The PDK used here is ASAP7 with modified .lib files: the timing, capacitance and power values were changed, while the .lef, .gds and wire RC files are unchanged. All results below are for the modified .lib, and differ from what the original PDK gives.

**src/rtl/s1_sync_down_counter.sv**
```systemverilog
// s1_sync_down_counter: synchronous, loadable down counter / interval timer.
// Loads a start value, decrements once per enabled cycle and flags the
// terminal count with a one-cycle underflow pulse. By default the count is
// one-shot and ends in a one-cycle DONE state. Define DOWNCNT_AUTORELOAD_EN
// to reload the start value at each terminal count and keep running until
// stop is asserted.
module s1_sync_down_counter #(
  parameter int unsigned WIDTH = 4
) (
  input  logic             clk,
  input  logic             reset,
  input  logic             start,
  input  logic             stop,
  input  logic             en,
  input  logic [WIDTH-1:0] load_val,
  output logic [WIDTH-1:0] Q,
  output logic             busy,
  output logic             done,
  output logic             underflow
);

  localparam logic [1:0] StIdle = 2'd0;
  localparam logic [1:0] StRun  = 2'd1;
  localparam logic [1:0] StDone = 2'd2;

  localparam logic [WIDTH-1:0] CntOne = WIDTH'(1);

  logic [1:0]       state_q, state_d;
  logic [WIDTH-1:0] cnt_q, cnt_d;
  logic [WIDTH-1:0] reload_q, reload_d;
  logic             underflow_q, underflow_d;
  logic             accept;

  // stop always wins over start, so a simultaneous pair is a no-op
  assign accept = start & ~stop;

  // Next-state, count and pulse decode
  always_comb begin
    state_d     = state_q;
    cnt_d       = cnt_q;
    reload_d    = reload_q;
    underflow_d = 1'b0;

    case (state_q)
      StIdle, StDone: begin
        // DONE only ever lasts one cycle
        state_d = StIdle;
        if (accept) begin
          reload_d = load_val;
          if (load_val == '0) begin
            // Zero-length count finishes immediately
            cnt_d       = '0;
            state_d     = StDone;
            underflow_d = 1'b1;
          end else begin
            cnt_d   = load_val;
            state_d = StRun;
          end
        end
      end

      StRun: begin
        if (stop) begin
          // Abort: count holds, no completion pulses
          state_d = StIdle;
        end else if (en) begin
          if (cnt_q > CntOne) begin
            cnt_d = cnt_q - CntOne;
          end else begin
            // Terminal count (zero here is unreachable, treated the same)
            underflow_d = 1'b1;
`ifdef DOWNCNT_AUTORELOAD_EN
            cnt_d   = reload_q;
            state_d = StRun;
`else
            cnt_d   = '0;
            state_d = StDone;
`endif
          end
        end
      end

      default: begin
        // Recover from the unused encoding
        state_d = StIdle;
        cnt_d   = '0;
      end
    endcase
  end

  // State registers with synchronous active-high reset
  always_ff @(posedge clk) begin
    if (reset) begin
      state_q     <= StIdle;
      cnt_q       <= '0;
      reload_q    <= '0;
      underflow_q <= 1'b0;
    end else begin
      state_q     <= state_d;
      cnt_q       <= cnt_d;
      reload_q    <= reload_d;
      underflow_q <= underflow_d;
    end
  end

  // Outputs are direct decodes of registered state
  always_comb begin
    Q         = cnt_q;
    busy      = (state_q == StRun);
    done      = (state_q == StDone);
    underflow = underflow_q;
  end

endmodule
```
**config.mk**
```make
export PLATFORM = asap7
export DESIGN_NAME = s1_sync_down_counter
export DESIGN_NICKNAME = d
export VERILOG_FILES = /design/src/rtl/s1_sync_down_counter.sv
export SDC_FILE = /design/constraint.sdc
export NUM_CORES = 1
export LEC_CHECK = 0
export BUFFER_PORTS_ARGS = -buffer_cell BUFx2_ASAP7_75t_R
export CORE_MARGIN = 1
export CORE_UTILIZATION = 44
export CORNER = WC
export CTS_CLUSTER_DIAMETER = 25
export DETAILED_ROUTE_END_ITERATION = 16
export PLACE_DENSITY = 0.71
export SKIP_CTS_REPAIR_TIMING = 1
export SKIP_LAST_GASP = 1
export SYNTH_ARGS = -nofsm -noshare
export SYNTH_HDL_FRONTEND = slang
export SYNTH_SLANG_ARGS = --single-unit
export TNS_END_PERCENT = 30
export WC_NLDM_LIB_FILES = /design/modified/asap7sc7p5t_AO_RVT_SS_nldm_211120.lib /design/modified/asap7sc7p5t_INVBUF_RVT_SS_nldm_220122.lib /design/modified/asap7sc7p5t_OA_RVT_SS_nldm_211120.lib /design/modified/asap7sc7p5t_SIMPLE_RVT_SS_nldm_211120.lib /design/modified/asap7sc7p5t_SEQ_RVT_SS_nldm_220123.lib
```
**constraint.sdc**
```tcl
# times in ps, capacitances in fF
create_clock -name clk -period 580 [get_ports clk]
set_clock_uncertainty 10 [all_clocks]
set_input_delay 29 -clock clk [delete_from_list [all_inputs] [get_ports clk]]
set_output_delay 29 -clock clk [all_outputs]
set_load 3 [all_outputs]
```
**asap7_excerpts/config.mk**
```make
# From asap7/config.mk (excerpt)
# A value set with ?= is a default, which the design's own settings replace.
export DONT_USE_CELLS          = *x1p*_ASAP7* *xp*_ASAP7*
export DONT_USE_CELLS          += SDF* ICG*
export IO_PLACER_H             ?= M4
export IO_PLACER_V             ?= M5
export PLACE_DENSITY ?= 0.60
export MIN_ROUTING_LAYER       ?= M2
export MIN_CLK_ROUTING_LAYER   ?= M4
export MAX_ROUTING_LAYER       ?= M7
```
**asap7_excerpts/tech.lef**
```lef
# From asap7/lef/asap7_tech_1x_201209.lef (excerpt)
LAYER M2
  TYPE ROUTING ;
  DIRECTION HORIZONTAL ;
  WIDTH 0.018 ;
  PITCH 0.045 0.036 ;
END M2
LAYER M3
  TYPE ROUTING ;
  DIRECTION VERTICAL ;
  PITCH 0.036 ;
  WIDTH 0.018 ;
END M3
LAYER M4
  TYPE ROUTING ;
  DIRECTION HORIZONTAL ;
  PITCH 0.048 ;
  WIDTH 0.024 ;
END M4
LAYER M5
  TYPE ROUTING ;
  DIRECTION VERTICAL ;
  PITCH 0.048 ;
  WIDTH 0.024 ;
END M5
LAYER M6
  TYPE ROUTING ;
  DIRECTION HORIZONTAL ;
  PITCH 0.064 ;
  WIDTH 0.032 ;
END M6
LAYER M7
  TYPE ROUTING ;
  DIRECTION VERTICAL ;
  PITCH 0.064 ;
  WIDTH 0.032 ;
  TYPE ROUTING ;
  DIRECTION VERTICAL ;
END M7
# From asap7/lef/asap7sc7p5t_28_R_1x_220121a.lef (excerpt)
SITE asap7sc7p5t
  CLASS CORE ;
  SIZE 0.054 BY 0.270 ;
END asap7sc7p5t
```
**asap7_excerpts/setRC.tcl**
```tcl
# From asap7/setRC.tcl (excerpt)
# Resistance in kohm and capacitance in fF, per um of wire. Final timing uses extracted values instead.
set_layer_rc -layer M2 -resistance 4.62311E-02 -capacitance 1.84542E-01
set_layer_rc -layer M3 -resistance 3.63251E-02 -capacitance 1.53955E-01
set_layer_rc -layer M4 -resistance 2.03083E-02 -capacitance 1.89434E-01
set_layer_rc -layer M5 -resistance 1.93005E-02 -capacitance 1.71593E-01
set_layer_rc -layer M6 -resistance 1.18619E-02 -capacitance 1.76146E-01
set_layer_rc -layer M7 -resistance 1.25311E-02 -capacitance 1.47030E-01
set_wire_rc -signal -resistance 3.23151E-02 -capacitance 1.73323E-01
set_wire_rc -clock -resistance 5.13971E-02 -capacitance 1.44549E-01
```
**asap7_excerpts/modified/cells.lib**
```liberty
/* Modified .lib (not the original ASAP7 values) */
/* Excerpt of the modified library that the flow read. Cells: for some kinds of gate, the type with
   the most total area after synthesis of the first run. Some cells of the worst setup path after
   layout of the first run are included. Some of that path's arcs have their delay table, with only
   the index points near the path's slews and loads. Further tables are examples, with their first
   few index points only. Units and nominal conditions, the same in each file, are given once.
   Everything else is left out. */
/* /design/modified/asap7sc7p5t_AO_RVT_SS_nldm_211120.lib (modified) */
library (asap7sc7p5t_AO_RVT_SS_nldm_211120) {
  delay_model : table_lookup;
  capacitive_load_unit (1,ff);
  leakage_power_unit : "1pW";
  time_unit : "1ps";
  voltage_unit : "1V";
  nom_voltage : 0.63;
  lu_table_template (delay_template_7x7_x1) {
    variable_1 : input_net_transition;
    variable_2 : total_output_net_capacitance;
  }
  power_lut_template (power_template_7x7_x1) {
    variable_1 : input_transition_time;
    variable_2 : total_output_net_capacitance;
  }
  cell (AO32x1_ASAP7_75t_R) {
    area : 0.11664;
    leakage_power () {
      value : 1426.37;
    }
    pin (Y) {
      direction : output;
      function : "(A1 * A2 * A3) + (B1 * B2)";
      internal_power () {
        related_pin : "B2";
        when : "(!A1 * !A2 * !A3 * B1)";
        rise_power (power_template_7x7_x1) {
          index_1 ("5, 10, 20");
          index_2 ("0.72, 1.44, 2.88");
          values ( \
            "0.0672938, 0.0693703, 0.0714272", \
            "0.0661468, 0.0683096, 0.0703836", \
            "0.0645875, 0.0665174, 0.0686019" \
          );
        }
      }
    }
    pin (A1) {
      direction : input;
      capacitance : 0.364243;
      rise_capacitance : 0.362003;
      fall_capacitance : 0.364243;
    }
    pin (A2) {
      direction : input;
      capacitance : 0.298626;
      rise_capacitance : 0.298626;
      fall_capacitance : 0.296534;
    }
    pin (A3) {
      direction : input;
      capacitance : 0.3363;
      rise_capacitance : 0.3363;
      fall_capacitance : 0.333321;
    }
    pin (B1) {
      direction : input;
      capacitance : 0.324006;
      rise_capacitance : 0.324006;
      fall_capacitance : 0.323822;
    }
    pin (B2) {
      direction : input;
      capacitance : 0.291013;
      rise_capacitance : 0.291013;
      fall_capacitance : 0.287745;
    }
  }
  cell (AOI21x1_ASAP7_75t_R) {
    area : 0.11664;
    pin (Y) {
      direction : output;
      function : "(!A1 * !B) + (!A2 * !B)";
      timing () {
        related_pin : "A1";
        timing_sense : negative_unate;
        timing_type : combinational;
        cell_rise (delay_template_7x7_x1) {
          index_1 ("20, 40, 80, 160");
          index_2 ("0.36, 0.72");
          values ( \
            "19.8188, 23.1429", \
            "23.4726, 27.5748", \
            "28.4905, 33.5643", \
            "34.6618, 41.4612" \
          );
        }
      }
    }
    pin (A1) {
      direction : input;
      capacitance : 0.802971;
      rise_capacitance : 0.796232;
      fall_capacitance : 0.802971;
    }
    pin (A2) {
      direction : input;
      capacitance : 0.690575;
      rise_capacitance : 0.690575;
      fall_capacitance : 0.68882;
    }
    pin (B) {
      direction : input;
      capacitance : 0.831753;
      rise_capacitance : 0.831753;
      fall_capacitance : 0.830107;
    }
  }
}
/* /design/modified/asap7sc7p5t_INVBUF_RVT_SS_nldm_220122.lib (modified) */
library (asap7sc7p5t_INVBUF_RVT_SS_nldm_211120) {
  lu_table_template (delay_template_7x7_x1) {
    variable_1 : input_net_transition;
    variable_2 : total_output_net_capacitance;
  }
  power_lut_template (power_template_7x7_x1) {
    variable_1 : input_transition_time;
    variable_2 : total_output_net_capacitance;
  }
  cell (BUFx3_ASAP7_75t_R) {
    area : 0.08748;
    leakage_power () {
      value : 2008.48;
    }
    pin (Y) {
      direction : output;
      function : "A";
      timing () {
        related_pin : "A";
        timing_sense : positive_unate;
        timing_type : combinational;
        cell_rise (delay_template_7x7_x1) {
          index_1 ("5, 10");
          index_2 ("1.44, 2.88, 5.76");
          values ( \
            "21.6123, 25.3873, 32.0785", \
            "23.3848, 27.1437, 33.8478" \
          );
        }
      }
      internal_power () {
        related_pin : "A";
        rise_power (power_template_7x7_x1) {
          index_1 ("5, 10, 20");
          index_2 ("1.44, 2.88, 5.76");
          values ( \
            "0.299916, 0.311684, 0.323296", \
            "0.296112, 0.307047, 0.318673", \
            "0.288642, 0.29768, 0.308661" \
          );
        }
      }
    }
    pin (A) {
      direction : input;
      capacitance : 0.458411;
      rise_capacitance : 0.458372;
      fall_capacitance : 0.458411;
    }
  }
  cell (INVx1_ASAP7_75t_R) {
    area : 0.04374;
    leakage_power () {
      value : 707.158;
    }
    pin (Y) {
      direction : output;
      function : "!A";
      timing () {
        related_pin : "A";
        timing_sense : negative_unate;
        timing_type : combinational;
        cell_rise (delay_template_7x7_x1) {
          index_1 ("5, 10, 20");
          index_2 ("0.72, 1.44, 2.88");
          values ( \
            "9.83667, 14.4771, 23.6399", \
            "11.5884, 16.2608, 25.4342", \
            "15.0579, 19.8285, 29.0224" \
          );
        }
      }
    }
    pin (A) {
      direction : input;
      capacitance : 0.630855;
      rise_capacitance : 0.630855;
      fall_capacitance : 0.630142;
    }
  }
}
/* /design/modified/asap7sc7p5t_OA_RVT_SS_nldm_211120.lib (modified) */
library (asap7sc7p5t_OA_RVT_SS_nldm_211120) {
  lu_table_template (delay_template_7x7_x1) {
    variable_1 : input_net_transition;
    variable_2 : total_output_net_capacitance;
  }
  cell (OA211x2_ASAP7_75t_R) {
    area : 0.11664;
    leakage_power () {
      value : 1661.09;
    }
    pin (Y) {
      direction : output;
      function : "(A1 * B * C) + (A2 * B * C)";
      timing () {
        related_pin : "A1";
        timing_sense : positive_unate;
        timing_type : combinational;
        cell_rise (delay_template_7x7_x1) {
          index_1 ("5, 10");
          index_2 ("1.44, 2.88");
          values ( \
            "30.6455, 35.9303", \
            "31.7693, 37.0412" \
          );
        }
      }
    }
    pin (A1) {
      direction : input;
      capacitance : 0.339388;
      rise_capacitance : 0.337541;
      fall_capacitance : 0.339388;
    }
    pin (A2) {
      direction : input;
      capacitance : 0.361052;
      rise_capacitance : 0.361052;
      fall_capacitance : 0.360715;
    }
    pin (B) {
      direction : input;
      capacitance : 0.273706;
      rise_capacitance : 0.273706;
      fall_capacitance : 0.269951;
    }
    pin (C) {
      direction : input;
      capacitance : 0.281367;
      rise_capacitance : 0.281367;
      fall_capacitance : 0.276202;
    }
  }
}
/* /design/modified/asap7sc7p5t_SIMPLE_RVT_SS_nldm_211120.lib (modified) */
library (asap7sc7p5t_SIMPLE_RVT_SS_nldm_211120) {
  lu_table_template (delay_template_7x7_x1) {
    variable_1 : input_net_transition;
    variable_2 : total_output_net_capacitance;
  }
  cell (AND2x2_ASAP7_75t_R) {
    area : 0.08748;
    leakage_power () {
      value : 2597.23;
    }
    pin (Y) {
      direction : output;
      function : "(A * B)";
      timing () {
        related_pin : "A";
        timing_sense : positive_unate;
        timing_type : combinational;
        cell_rise (delay_template_7x7_x1) {
          index_1 ("5, 10");
          index_2 ("1.44, 2.88");
          values ( \
            "25.2151, 30.271", \
            "26.4858, 31.5392" \
          );
        }
      }
    }
    pin (A) {
      direction : input;
      capacitance : 0.407221;
      rise_capacitance : 0.407221;
      fall_capacitance : 0.39781;
    }
    pin (B) {
      direction : input;
      capacitance : 0.446253;
      rise_capacitance : 0.445798;
      fall_capacitance : 0.446253;
    }
  }
  cell (NAND3x1_ASAP7_75t_R) {
    area : 0.16038;
    leakage_power () {
      value : 820.601;
    }
    pin (Y) {
      direction : output;
      function : "(!A) + (!B) + (!C)";
      timing () {
        related_pin : "B";
        timing_sense : negative_unate;
        timing_type : combinational;
        cell_fall (delay_template_7x7_x1) {
          index_1 ("40, 80, 160, 320");
          index_2 ("1.44, 2.88, 5.76, 11.52");
          values ( \
            "24.5208, 31.879, 45.0225, 70.7908", \
            "30.6904, 39.8551, 55.1702, 81.7528", \
            "37.9546, 50.2869, 70.1862, 101.479", \
            "44.3385, 62.1131, 89.3424, 129.469" \
          );
        }
      }
    }
    pin (A) {
      direction : input;
      capacitance : 1.13298;
      rise_capacitance : 1.13195;
      fall_capacitance : 1.13298;
    }
    pin (B) {
      direction : input;
      capacitance : 1.10084;
      rise_capacitance : 1.10084;
      fall_capacitance : 1.05962;
    }
    pin (C) {
      direction : input;
      capacitance : 1.05212;
      rise_capacitance : 1.05212;
      fall_capacitance : 1.00283;
    }
  }
  cell (NOR2x1_ASAP7_75t_R) {
    area : 0.08748;
    leakage_power () {
      value : 1379.58;
    }
    pin (Y) {
      direction : output;
      function : "(!A * !B)";
      timing () {
        related_pin : "A";
        timing_sense : negative_unate;
        timing_type : combinational;
        cell_rise (delay_template_7x7_x1) {
          index_1 ("5, 10, 20");
          index_2 ("0.72, 1.44");
          values ( \
            "18.6859, 24.917", \
            "20.8729, 27.1503", \
            "24.6589, 30.9832" \
          );
        }
      }
    }
    pin (A) {
      direction : input;
      capacitance : 1.01542;
      rise_capacitance : 0.986139;
      fall_capacitance : 1.01542;
    }
    pin (B) {
      direction : input;
      capacitance : 1.03211;
      rise_capacitance : 1.03211;
      fall_capacitance : 1.03025;
    }
  }
  cell (OR2x2_ASAP7_75t_R) {
    area : 0.08748;
    pin (Y) {
      direction : output;
      function : "(A) + (B)";
      timing () {
        related_pin : "B";
        timing_sense : positive_unate;
        timing_type : combinational;
        cell_fall (delay_template_7x7_x1) {
          index_1 ("40, 80");
          index_2 ("1.44, 2.88");
          values ( \
            "53.1427, 59.2703", \
            "64.8191, 71.2209" \
          );
        }
      }
    }
    pin (A) {
      direction : input;
      capacitance : 0.506146;
      rise_capacitance : 0.497168;
      fall_capacitance : 0.506146;
    }
    pin (B) {
      direction : input;
      capacitance : 0.520898;
      rise_capacitance : 0.520898;
      fall_capacitance : 0.519822;
    }
  }
  cell (OR4x1_ASAP7_75t_R) {
    area : 0.10206;
    leakage_power () {
      value : 857.348;
    }
    pin (Y) {
      direction : output;
      function : "(A) + (B) + (C) + (D)";
      timing () {
        related_pin : "D";
        timing_sense : positive_unate;
        timing_type : combinational;
        cell_fall (delay_template_7x7_x1) {
          index_1 ("10, 20");
          index_2 ("0.72, 1.44, 2.88");
          values ( \
            "68.3339, 75.7794, 87.6952", \
            "70.4519, 77.907, 89.8192" \
          );
        }
      }
    }
    pin (A) {
      direction : input;
      capacitance : 0.592767;
      rise_capacitance : 0.592767;
      fall_capacitance : 0.589752;
    }
    pin (B) {
      direction : input;
      capacitance : 0.545572;
      rise_capacitance : 0.538725;
      fall_capacitance : 0.545572;
    }
    pin (C) {
      direction : input;
      capacitance : 0.541263;
      rise_capacitance : 0.532803;
      fall_capacitance : 0.541263;
    }
    pin (D) {
      direction : input;
      capacitance : 0.561692;
      rise_capacitance : 0.551361;
      fall_capacitance : 0.561692;
    }
  }
}
/* /design/modified/asap7sc7p5t_SEQ_RVT_SS_nldm_220123.lib (modified) */
library (asap7sc7p5t_SEQ_RVT_SS_nldm_220123) {
  lu_table_template (delay_template_7x7) {
    variable_1 : input_net_transition;
    variable_2 : total_output_net_capacitance;
  }
  power_lut_template (passive_power_template_7x1) {
    variable_1 : input_transition_time;
  }
  cell (DFFHQNx1_ASAP7_75t_R) {
    area : 0.2916;
    leakage_power () {
      value : 2864.9;
    }
    pin (QN) {
      direction : output;
      function : "IQN";
      timing () {
        related_pin : "CLK";
        timing_sense : non_unate;
        timing_type : rising_edge;
        cell_rise (delay_template_7x7) {
          index_1 ("20, 40");
          index_2 ("2.88, 5.76");
          values ( \
            "126.664, 154.959", \
            "135.773, 164.063" \
          );
        }
      }
    }
    pin (CLK) {
      direction : input;
      capacitance : 0.451104;
      rise_capacitance : 0.451033;
      fall_capacitance : 0.451104;
      internal_power () {
        when : "(!D * !QN)";
        fall_power (passive_power_template_7x1) {
          index_1 ("5, 10, 20");
          values ( \
            "0.374581, 0.372835, 0.369435" \
          );
        }
      }
    }
    pin (D) {
      direction : input;
      capacitance : 0.529973;
      rise_capacitance : 0.529973;
      fall_capacitance : 0.523844;
    }
    ff (IQN,IQNN) {
      clocked_on : "CLK";
      next_state : "!D";
    }
  }
}
```
(results with the modified .lib)
## Word level (Yosys, flattened, before mapping)

Cells that the tools add are included.

| operators by class | value |
|---|---|
| add/sub/neg operators | 1 |
| order comparisons | 1 |
| eq/ne operators | 7 |
| mux-type cells | 18 |
| bitwise gates (word level) | 2 |
| reductions and logical operators | 5 |

Operators by type and width:

| kind | count |
|---|---|
| $mux 4 | 5 |
| $mux 2 | 5 |
| $pmux 4 s2 | 1 |
| $ne 2x2->1 const B | 3 |
| $ne 3x3->1 const B | 2 |
| $mux 1 | 5 |
| $gt 4x1->1 const B | 1 |
| $logic_not 4->1 | 1 |
| $pmux 2 s2 | 1 |
| $sub 4x1->4 const B | 1 |
| $reduce_and 3->1 | 1 |
| $eq 2x1->1 const B | 1 |
| $eq 2x2->1 const B | 1 |
| $logic_not 2->1 | 1 |
| $pmux 1 s2 | 1 |
| $reduce_and 2->1 | 1 |
| $reduce_or 2->1 | 1 |
| $and 1x1->1 | 1 |
| $not 1->1 | 1 |

| word-level totals | value |
|---|---|
| flip-flop bits (word level) | 7 |
| output and inout port bits | 7 |

## Logic depth before layout (Yosys ltp)

Gate-level depths: netlist of the first run.

| depth | value |
|---|---|
| depth in word-level cells | 5 |
| mapped depth | 7 |
| depth with buffers taken out | 4 |

## Worst setup path before layout of the first run

Ideal clock, no wire load.

| timing path | value |
|---|---|
| path kind | register -> register |
| start | reg cnt_q[2], in the netlist Q[2] |
| end | reg cnt_q[1], in the netlist Q[1] |
| arrival time | 337.2 ps |
| slack | 196.1 ps |
| cell stages (with the launch flop) | 6 |
| clock period less this slack | 383.9 ps |
| cells stage by stage | DFFHQNx1 NAND3x1 AND5x1 AO21x1 AO32x1 BUFx3 |

| between the ends | value |
|---|---|
| cells in the longest elaborated chain, start to end | 5 |

Ends and longest elaborated chain:

| item | line | source |
|---|---|---|
| start: declaration | 29 | `logic [WIDTH-1:0] cnt_q, cnt_d;` |
| start signal: assignment | 100 | `cnt_q <= cnt_d;` |
| $gt 4x1->1 | 67 | `if (cnt_q > CntOne) begin` |
| $mux 4 | 67 |  |
| $mux 4 | 66 | `end else if (en) begin` |
| $mux 4 | 63 | `if (stop) begin` |
| $pmux 4 s2 | 44 | `case (state_q)` |

Every way passes these cells. The select of a mux whose other input is x is not followed.
A chain may end at the register's enable or synchronous reset.

## Final worst setup path of the first run

| timing path | value |
|---|---|
| start | reg cnt_q[1], in the netlist Q[1] |
| end | reg state_q[1] |

| between the ends | value |
|---|---|
| cells in the longest elaborated chain, start to end | 3 |

Ends and longest elaborated chain:

| item | line | source |
|---|---|---|
| $gt 4x1->1 | 67 |  |
| $ne 3x3->1 (no line) | - |  |
| $reduce_and 2->1 (no line) | - |  |
| end signal: assignment | 94 | `state_q <= StIdle;` |
| end signal: assignment | 99 | `state_q <= state_d;` |
| end: declaration | 28 | `logic [1:0] state_q, state_d;` |

Every way passes these cells.

## Cells and area after synthesis of the first run, for the excerpt's cell types

Cells by type:

| cell type | count | area (sq um) |
|---|---|---|
| DFFHQNx1 | 7 | 2.041 |
| AO32x1 | 5 | 0.583 |
| BUFx3 | 5 | 0.437 |
| INVx1 | 10 | 0.437 |
| OR4x1 | 4 | 0.408 |
| AND2x2 | 4 | 0.350 |
| NOR2x1 | 4 | 0.350 |
| AOI21x1 | 2 | 0.233 |
| OA211x2 | 2 | 0.233 |
| NAND3x1 | 1 | 0.160 |
| OR2x2 | 1 | 0.087 |
| other types (12) | 17 | 1.866 |
| total | 62 | 7.188 |

## Cell delays on the worst setup path of the routed design of the first run

Loads are pin plus wire capacitance. Wire resistance can move a delay away from a plain table lookup.

| start of the path | value |
|---|---|
| path kind | register -> register |
| launch clock arrival | 52.4 ps |

Arc by arc:

| cell type | arc | edge in and out | wire delay to the input (ps) | input slew (ps) | load capacitance (fF) | arc delay (ps) |
|---|---|---|---|---|---|---|
| DFFHQNx1 | CLK -> QN | rise -> rise | 0.0 | 22.5 | 5.35 | 152.0 |
| NAND3x1 | B -> Y | rise -> fall | 0.3 | 126.3 | 3.13 | 47.3 |
| OR2x2 | B -> Y | fall -> fall | 0.3 | 56.3 | 1.09 | 56.4 |
| OR4x1 | D -> Y | fall -> fall | 0.1 | 19.6 | 1.85 | 81.1 |
| AOI21x1 | A1 -> Y | fall -> rise | 0.2 | 43.7 | 0.62 | 27.0 |

| at the end point | value |
|---|---|
| arrival time | 417.1 ps |
| data required time | 593.1 ps |
| slack | 176.0 ps |

(results with the modified .lib)
==> flow_summary.yaml, run 1 <==
detailed_routing:
  detail-route-antenna-nets: 0
  drc: 0
  drt_iter0_drc: 18
  m3WireLength_um: 62
  via_per_inst: 5.61
  dr.pass1.iters: 2
  via_count: 572
  wl_um: 134
  dr_wl_m4_um: 16
  m2_length_um: 50
  avgRoutedWirePerCell_um: 1.31
critical_path:
  r2r_slack_ps: 176
  endpoint_kind: "flop"
  cp_data_arrival_time_ps: 417
  slowest_delay_ps: 152
  reg2reg_to: "state_q[1]"
  crit_buf_inv: 0
  path_max_fanout: 6
  crit_family: "simple AND/OR/NAND/NOR gates"
  reg2reg_from: "Q[1]"
  crit_cells: 4
  worst_setup_path_start_kind: "flop"
  cp_cell_sequence: "NAND3x1 -> OR2x2 -> OR4x1 -> AOI21x1"
  crit_start: "Q[1]"
  crit_required_ps: 593
  worstSetupPathType: "reg2reg"
  reg2reg_depth: 4
  slowest_stage: "DFFHQNx1"
  cp-endpoint: "state_q[1]"
layout:
  final_cell_mix: "BUFx2 (19), INVx1 (10), DFFHQNx1 (7), AO32x1 (5)"
  final_layout_size_suffix_gt1_share_pct: 39.2
  fin_util_pct: 56.9
  area_growth_pct: 19.5
  diodes: 0
  nets: 84
  final_common_cell: "BUFx2"
  stdcell_area_um2: 8.59
pwr:
  power_mw: 0.0324
  leakage_nw: 89.1
  ir_worst_vdd_mv: 0.703
  p_per_area_nw_per_um2: 3770
floorplanning:
  core_um2: 15.1
  rows: 14
  die-area_um2: 36.5
  ios: 16
  die_h_um: 6.04
  initial_core_util_pct: 47.6
  die_w_um: 6.04
clock_tree:
  cts_tree: "done"
  clkSinkCount: 7
  h-tree-depth: 1
  clk_latency_ps: 52
  cts_made_buffers: 3
  root_buffer: "BUFx2"
  clk_path_buf_depth: 2
  clk_pin_slew_ps: 23
place:
  placedInstanceArea_um2: 8.18
  gp_congestion: 0.481
  io_buffers: 15
  dp_hpwl_um: 112
worst_hold_path:
  min_path_type: "in2reg"
grt:
  grt_max_degree: 10
  grt_pass1_wl_um: 221
  track_usage_pct: 4.98
  first_global_vias: 543
  overflow: 0
sta:
  fmax_mhz: 2480
  hold_viol_final: 0
  finalSetupViolCount: 0
  min_period_ps: 404
  grt_setup_unrepaired: "no"
  finalSetupTns_ps: 0
  relSlewSlack_pct: 48.8
  worst_pin_slew_ps: 164
  slew_viol_final: 0
  layout_worst_path_cycle_share_pct: 69.7
synthesis:
  synthDistinctLibCells: 23
  yosysSeqAreaShare_pct: 28.4
  synth_area_um2: 7.19
  syn_nets: 71
  syn_inst: 62
  ys.warnings.count: 1
  syn_area_per_cell_um2: 0.116
  ys_seq_elements: 7
status:
  status: "complete, no violations"
run:
  cap_violations: 0
-- power by group --
group	total (mW)	internal, mW	leakage [nW]	switching, mW
registers	0.0111	0.0101	16.8	0.00100
logic	0.00765	0.00404	68.7	0.00355
clock network	0.0136	0.00980	3.51	0.00384
total	0.0324	0.0239	89.1	0.00838
-- kinds of logic after synthesis --
| logic type | synth area share [%] |
|---|---|
| AOI/OAI and AO/OA | 17.2 |
| buffers and inverters | 20.1 |
| DFF | 28.4 |
| and+or+nand+nor | 34.3 |
-- registers in the layout, indices dropped and copies added (netlist names) --
name,count
Q,4
state_q,2
underflow,1
-- Yosys cell counts --
cell | count | area [um^2]
OR4x1 | 4 | 0.408
AND2x2 | 4 | 0.350
DFFHQNx1 | 7 | 2.04
INVx4 | 1 | 0.0875
OA211x2 | 2 | 0.233
AND4x1 | 3 | 0.306
NOR2x1 | 4 | 0.350
AND5x1 | 1 | 0.117
BUFx6f | 1 | 0.146
OA21x2 | 1 | 0.102
AND3x1 | 2 | 0.175
BUFx12f | 1 | 0.262
OR2x2 | 1 | 0.0875
AO21x1 | 1 | 0.0875
NAND2x1 | 1 | 0.0875
OR3x1 | 3 | 0.262
BUFx3 | 5 | 0.437
AO32x1 | 5 | 0.583
AOI21x1 | 2 | 0.233
INVx1 | 10 | 0.437
NAND3x1 | 1 | 0.160
NOR3x1 | 1 | 0.160
BUFx2 | 1 | 0.0729
-- through the flow --
step / setup slack (ps) / hold slack [ps] / std cells
2_1_floorplan: 196 / 46.6 / 62
3_3_place_gp: 178 / 53.0 / 97
3_5_place_dp: 179 / 54.6 / 97
4_1_cts: 178 / -7.05 / 101
5_1_grt: 166 / 9.19 / 102
6_report: 176 / 9.53 / 102
-- worst min path at each step --
| stage | endpoint | from | cells past startpoint |
|---|---|---|---|
| 6_report | Q[3] | load_val[3] | 2 |
| 5_1_grt | Q[3] | load_val[3] | 2 |
| 2_1_floorplan | state_q[1] | stop | 2 |
| 3_3_place_gp | state_q[1] | reset | 2 |
| 3_5_place_dp | underflow | reset | 2 |
| 4_1_cts | underflow | reset | 2 |
-- area by class of cell --
class                   count  area [um^2]
clock buffers               4        0.335
fillers                    84         6.52
inverters                  11        0.525
multi-input cells          36         3.70
flip-flops and latches      7         2.04
well taps                  28        0.816
repair buffers             16         1.17
-- worst reg2reg max path: stages, from the launching register on --
cell and delay [ps]:
DFFHQNx1 152, NAND3x1 48, OR2x2 57, OR4x1 81, AOI21x1 27
-- per-layer routing --
layer | share of wire (%) | vias up | track usage, %
M1 | - | 237 | -
M6 | 0 | 0 | 0
M3 | 46 | 45 | 8.59
M7 | 0 | - | 0
M2 | 37 | 277 | 10.8
M5 | 3.7 | 2 | 2.82
M4 | 12 | 11 | 2.39
(Power assumes the default switching activity.)
==> inputs of run 2 (changes only) <==
--- a/config.mk
+++ b/config.mk
@@ -5,13 +5,14 @@
 export SDC_FILE = /design/constraint.sdc
 export NUM_CORES = 1
 export LEC_CHECK = 0
+export ABC_AREA = 1
 export BUFFER_PORTS_ARGS = -buffer_cell BUFx2_ASAP7_75t_R
 export CORE_MARGIN = 1
 export CORE_UTILIZATION = 44
 export CORNER = WC
 export CTS_CLUSTER_DIAMETER = 25
 export DETAILED_ROUTE_END_ITERATION = 16
-export PLACE_DENSITY = 0.71
+export PLACE_DENSITY = 0.72
 export SKIP_CTS_REPAIR_TIMING = 1
 export SKIP_LAST_GASP = 1
 export SYNTH_ARGS = -nofsm -noshare
==> constraint.sdc (replaced) <==
# times in ps, capacitances in fF
create_clock -name clk -period 325 [get_ports clk]
set_clock_uncertainty 10 [all_clocks]
set_input_delay 16.25 -clock clk [delete_from_list [all_inputs] [get_ports clk]]
set_output_delay 16.25 -clock clk [all_outputs]
set_load 3 [all_outputs]
(results with the modified .lib)
==> run 2 against run 1 <==
Compared with the run above:
- non-clock buffer count is 7 higher
- area after synthesis up 18%
- cell area up 29%
- die area is 12% higher
- critical path depth is 2 lower
- count of clock-buffer cells in the layout unchanged
- synthesized cell count rose by 18%
- first-iteration DRC count is 5.6% higher
- wire length is 3.0% lower
- total power rose by 100%
- largest cell class unchanged
==> flow_summary.yaml, run 2 <==
pwr:
  ir_worst_vdd_mv: 1.64
  leakage_nw: 115
  p_per_area_nw_per_um2: 5950
floorplanning:
  die_h_um: 6.39
  rows: 15
  ios: 16
  core_um2: 17.5
  die-area_um2: 40.8
  initial_core_util_pct: 48.5
  die_w_um: 6.39
detailed_routing:
  via_count: 609
  dr.pass1.iters: 2
  via_per_inst: 4.83
  wl_um: 130
  detail-route-antenna-nets: 0
  drt_iter0_drc: 19
  avgRoutedWirePerCell_um: 1.03
  drc: 0
sta:
  worst_pin_slew_ps: 99.0
  hold_viol_final: 0
  slew_viol_final: 0
  finalSetupViolCount: 0
  grt_setup_unrepaired: "no"
  holdWs_ps: 4.88
  fmax_mhz: 3200
  relSlewSlack_pct: 69.1
  layout_worst_path_cycle_share_pct: 96.2
  min_period_ps: 313
  finalSetupTns_ps: 0
critical_path:
  worst_setup_path_start_kind: "flop"
  path_max_fanout: 4
  crit_buf_inv: 2
  reg2reg_from: "Q[2]"
  slowest_stage: "DFFHQNx1"
  r2r_slack_ps: 20
  worstSetupPathType: "reg2out"
  slowest_delay_ps: 138
  crit_family: "flip-flops"
  cp_cell_sequence: "INVx1 -> BUFx2"
  reg2reg_to: "underflow"
  endpoint_kind: "output port"
  crit_required_ps: 299
  cp_data_arrival_time_ps: 286
  reg2reg_depth: 4
clock_tree:
  cts_tree: "done"
  clk_path_buf_depth: 2
  root_buffer: "BUFx2"
  clk_pin_slew_ps: 23
  h-tree-depth: 1
  clk_latency_ps: 52
  clkSinkCount: 7
  cts_made_buffers: 3
synthesis:
  yosysSeqAreaShare_pct: 24.1
  ys_seq_elements: 7
  yosysTopAreaCell: "DFFHQNx1"
  synth_area_um2: 8.49
  ys.warnings.count: 1
  synth.area.top_cells: "DFFHQNx1 (24%), OAI21x1 (19%), NAND2x1 (11%)"
  syn_inst: 73
  synthFlopType: "DFFHQNx1"
  async_reset_ff_share_pct: 0
  yosysMostFrequentCell: "OAI21x1"
  syn_area_per_cell_um2: 0.116
  syn_nets: 82
  synth_top_cells_by_count: "OAI21x1 (14), INVx1 (12), NAND2x1 (11)"
  synthDistinctLibCells: 21
  yosys.area.top_type_share_pct: 24.1
place:
  gp_congestion: 0.471
  io_buffers: 15
  dp_hpwl_um: 115
grt:
  first_global_vias: 569
  overflow: 0
  grt_max_degree: 8
  grt_pass1_wl_um: 225
  track_usage_pct: 4.36
layout:
  final_cell_mix: "BUFx2 (22), OAI21x1 (14), INVx1 (12), NAND2x1 (11), DFFHQNx1 (7)"
  final_common_cell: "BUFx2"
  largest_register_ff_count: 4
  area_growth_pct: 30.2
  fillers: 111
  nets: 106
  diodes: 0
  final_layout_size_suffix_gt1_share_pct: 40.6
worst_hold_path:
  min_path_type: "in2reg"
  hp-start: "load_val[0]"
  hold-path-cell-count: 5
  hold_end: "Q[0]"
run:
  cap_violations: 0
status:
  status: "complete, no violations"
[run 2: changes by cell type in the layout (fill, tap and decap cells not counted), moves of 3 or more]
cell	change
OR4x1	-4
BUFx6f	+4
AND4x1	-3
AND3x1	+3
OR3x1	-3
OAI21x1	+14
AO32x1	-5
BUFx2	+3
NAND2x1	+10
[run 2: worst reg2reg max path: stages, from the launching register on]
cell and delay (ps):
DFFHQNx1 138, NAND2x2 25, OR2x2 47, OAI21x1 22, AND3x1 38
[run 2: final cells by class]
cell class	instances	area, um^2	area share (%)
inverters	18	1.02	9.23
flip-flops and latches	7	2.04	18.5
clock buffers	4	0.335	3.03
multi-input cells	44	4.81	43.5
repair buffers	23	1.97	17.8
well taps	30	0.875	7.92
[run 2: cells by family after synthesis]
logic type,share of synthesized area (%)
compound gates,23.4
buf+inv,19.2
simple gates,33.3
flops,24.1
[run 2: worst max path at each step]
stage | startpoint | end | slack [ps] | cells past startpoint
after CTS | Q[2] | Q[2] | 9 | 2
final | Q[2] | Q[2] | 12 | 2
after global placement | Q[2] | underflow | 18 | 4
after global routing | Q[2] | Q[2] | 4 | 2
after detailed placement | Q[2] | Q[2] | 17 | 6
after floorplan | Q[2] | Q[2] | 4 | 6
[run 2: power by group]
part | switching [mW] | internal (mW) | total, mW
Clock | 0.00690 | 0.0175 | 0.0244
Sequential | 0.000811 | 0.0181 | 0.0189
Combinational | 0.0112 | 0.0112 | 0.0225
Total | 0.0189 | 0.0468 | 0.0658
[run 2: routing by layer]
layer	track usage (%)	vias to the layer above	wire (um)
M5	3.34	0	10
M7	0	-	0
M4	1.12	12	9
M2	9.80	301	54
M6	0	0	0
M1	-	266	-
M3	7.39	30	55
[run 2: through the flow]
step | setup WS, ps | cells | area [um^2] | utilization (%) | power [mW]
5_1_grt | 3.54 | 126 | 11.1 | 63.2 | 0.0682
3_3_place_gp | 18.1 | 118 | 10.4 | 59.6 | 0.0413
2_1_floorplan | 3.80 | 73 | 8.49 | - | 0.0362
3_5_place_dp | 17.0 | 118 | 10.4 | 59.6 | 0.0413
4_1_cts | 9.31 | 122 | 10.8 | 61.5 | 0.0656
6_report | 12.3 | 126 | 11.1 | 63.2 | 0.0658
==> inputs of run 3 (changes only) <==
--- a/config.mk
+++ b/config.mk
@@ -6,7 +6,7 @@
 export NUM_CORES = 1
 export LEC_CHECK = 0
 export ABC_AREA = 1
-export BUFFER_PORTS_ARGS = -buffer_cell BUFx2_ASAP7_75t_R
+export BUFFER_PORTS_ARGS = -buffer_cell BUFx4_ASAP7_75t_R
 export CORE_MARGIN = 1
 export CORE_UTILIZATION = 44
 export CORNER = WC
@@ -14,7 +14,6 @@
 export DETAILED_ROUTE_END_ITERATION = 16
 export PLACE_DENSITY = 0.72
 export SKIP_CTS_REPAIR_TIMING = 1
-export SKIP_LAST_GASP = 1
 export SYNTH_ARGS = -nofsm -noshare
 export SYNTH_HDL_FRONTEND = slang
 export SYNTH_SLANG_ARGS = --single-unit
(results with the modified .lib)
==> run 3 against run 2 <==
Compared with the run above:
- maximum frequency shrank 1.8%
- non-clock buffer count did not move
- critical path depth increased by 1
- register-to-register slack worse by 11 ps
- sequential share of layout area decreased by 1.2 points
- clock power barely moved
- cell count did not move
==> flow_summary.yaml, run 3 (synthesis results as in run 2) <==
status:
  status: "complete, no violations"
critical_path:
  worstSetupPathType: "reg2out"
  worst_setup_path_start_kind: "flop"
  path_max_fanout: 4
  cp_data_arrival_time_ps: 292
  crit_required_ps: 299
  endpoint_kind: "output port"
pwr:
  leakage_nw: 134
  ir_worst_vdd_mv: 1.43
  p_per_area_nw_per_um2: 5880
clock_tree:
  root_buffer: "BUFx2"
  cts_tree: "done"
  cts_made_buffers: 3
  clk_latency_ps: 52
  clkSinkCount: 7
  clk_pin_slew_ps: 22
  h-tree-depth: 1
  clk_path_buf_depth: 2
place:
  dp_hpwl_um: 118
  io_buffers: 15
  gp_congestion: 0.470
  placedInstanceArea_um2: 11.0
detailed_routing:
  drc: 0
  drt_iter0_drc: 22
  avgRoutedWirePerCell_um: 1.01
  via_per_inst: 4.77
  wl_um: 127
  via_count: 601
  detail-route-antenna-nets: 0
  dr.pass1.iters: 2
worst_hold_path:
  min_path_type: "in2reg"
grt:
  use_m3_pct: 7.31
  overflow: 0
  grt-busiest-layer: "M2"
  grt_max_degree: 8
  grt_pass1_wl_um: 217
  first_global_vias: 576
  use_m4_pct: 1.22
  track_usage_pct: 4.36
  grt_use_m2_pct: 9.52
sta:
  finalSetupTns_ps: 0
  layout_worst_path_cycle_share_pct: 98.0
  finalSetupViolCount: 0
  hold_viol_final: 0
  worst_pin_slew_ps: 100
  fmax_mhz: 3140
  relSlewSlack_pct: 68.7
  slew_viol_final: 0
  min_period_ps: 318
  grt_setup_unrepaired: "yes"
layout:
  final_cell_mix: "OAI21x1 (14), BUFx4 (14), INVx1 (12), NAND2x1 (11)"
  fillers: 104
  register_area_um2: 2.04
  multi_input_area_um2: 4.94
  nets: 106
  final_layout_size_suffix_gt1_share_pct: 41.7
  fin_util_pct: 67.5
  diodes: 0
  stdcell_area_um2: 11.8
  area_growth_pct: 39.2
  largest_register_ff_count: 4
floorplanning:
  rows: 15
  ios: 16
  die-area_um2: 40.8
  core_um2: 17.5
  die_w_um: 6.39
  die_h_um: 6.39
  initial_core_util_pct: 48.5
run:
  cap_violations: 0
## run 3: cell types whose count changed in the layout (fill, tap and decap cells not counted)
cell,change
BUFx6f,+3
NAND3x1,-1
NAND3x2,+1
BUFx2,-17
BUFx4,+14
## run 3: area by class of cell
cell class	instances	share of cell area, %
clock buffer	4	2.84
timing repair buffer	23	22.0
tap	30	7.41
inverter	18	8.64
sequential	7	17.3
multi-input combinational	44	41.9
## run 3: through the flow
stage	hold slack, ps	setup WS, ps	std cells	power (mW)
3_3_place_gp	31.2	19.1	119	0.0441
4_1_cts	-28.8	-14.1	123	0.0681
3_5_place_dp	33.1	15.9	119	0.0442
5_1_grt	5.19	-4.35	126	0.0718
2_1_floorplan	-5.16	3.80	73	0.0362
6_report	3.64	6.50	126	0.0695
## run 3: where the power goes
part           internal, mW  switching, mW
logic                0.0147         0.0116
registers            0.0181       0.000812
clock network        0.0175        0.00665
## run 3: critical path, stage by stage, from the launching register on
cell	delay, ps
DFFHQNx1	138
INVx1	40
BUFx6f	36
BUFx6f	26
## run 3: worst paths after layout
check,start,endpoint,slack (ps),cells past startpoint
min reg2reg,Q[1],Q[1],134,4
max,Q[2],Q[2],7,3
max reg2reg,Q[2],Q[2],9,7
min,en,state_q[0],4,4
## run 3: layer usage
| metal | part of all wire, % | vias to the layer above | routed length, um |
|---|---|---|---|
| M3 | 43 | 24 | 54 |
| M5 | 6.3 | 0 | 8 |
| M6 | 0 | 0 | 0 |
| M1 | - | 265 | - |
| M2 | 46 | 300 | 58 |
| M7 | 0 | - | 0 |
| M4 | 4.7 | 12 | 6 |
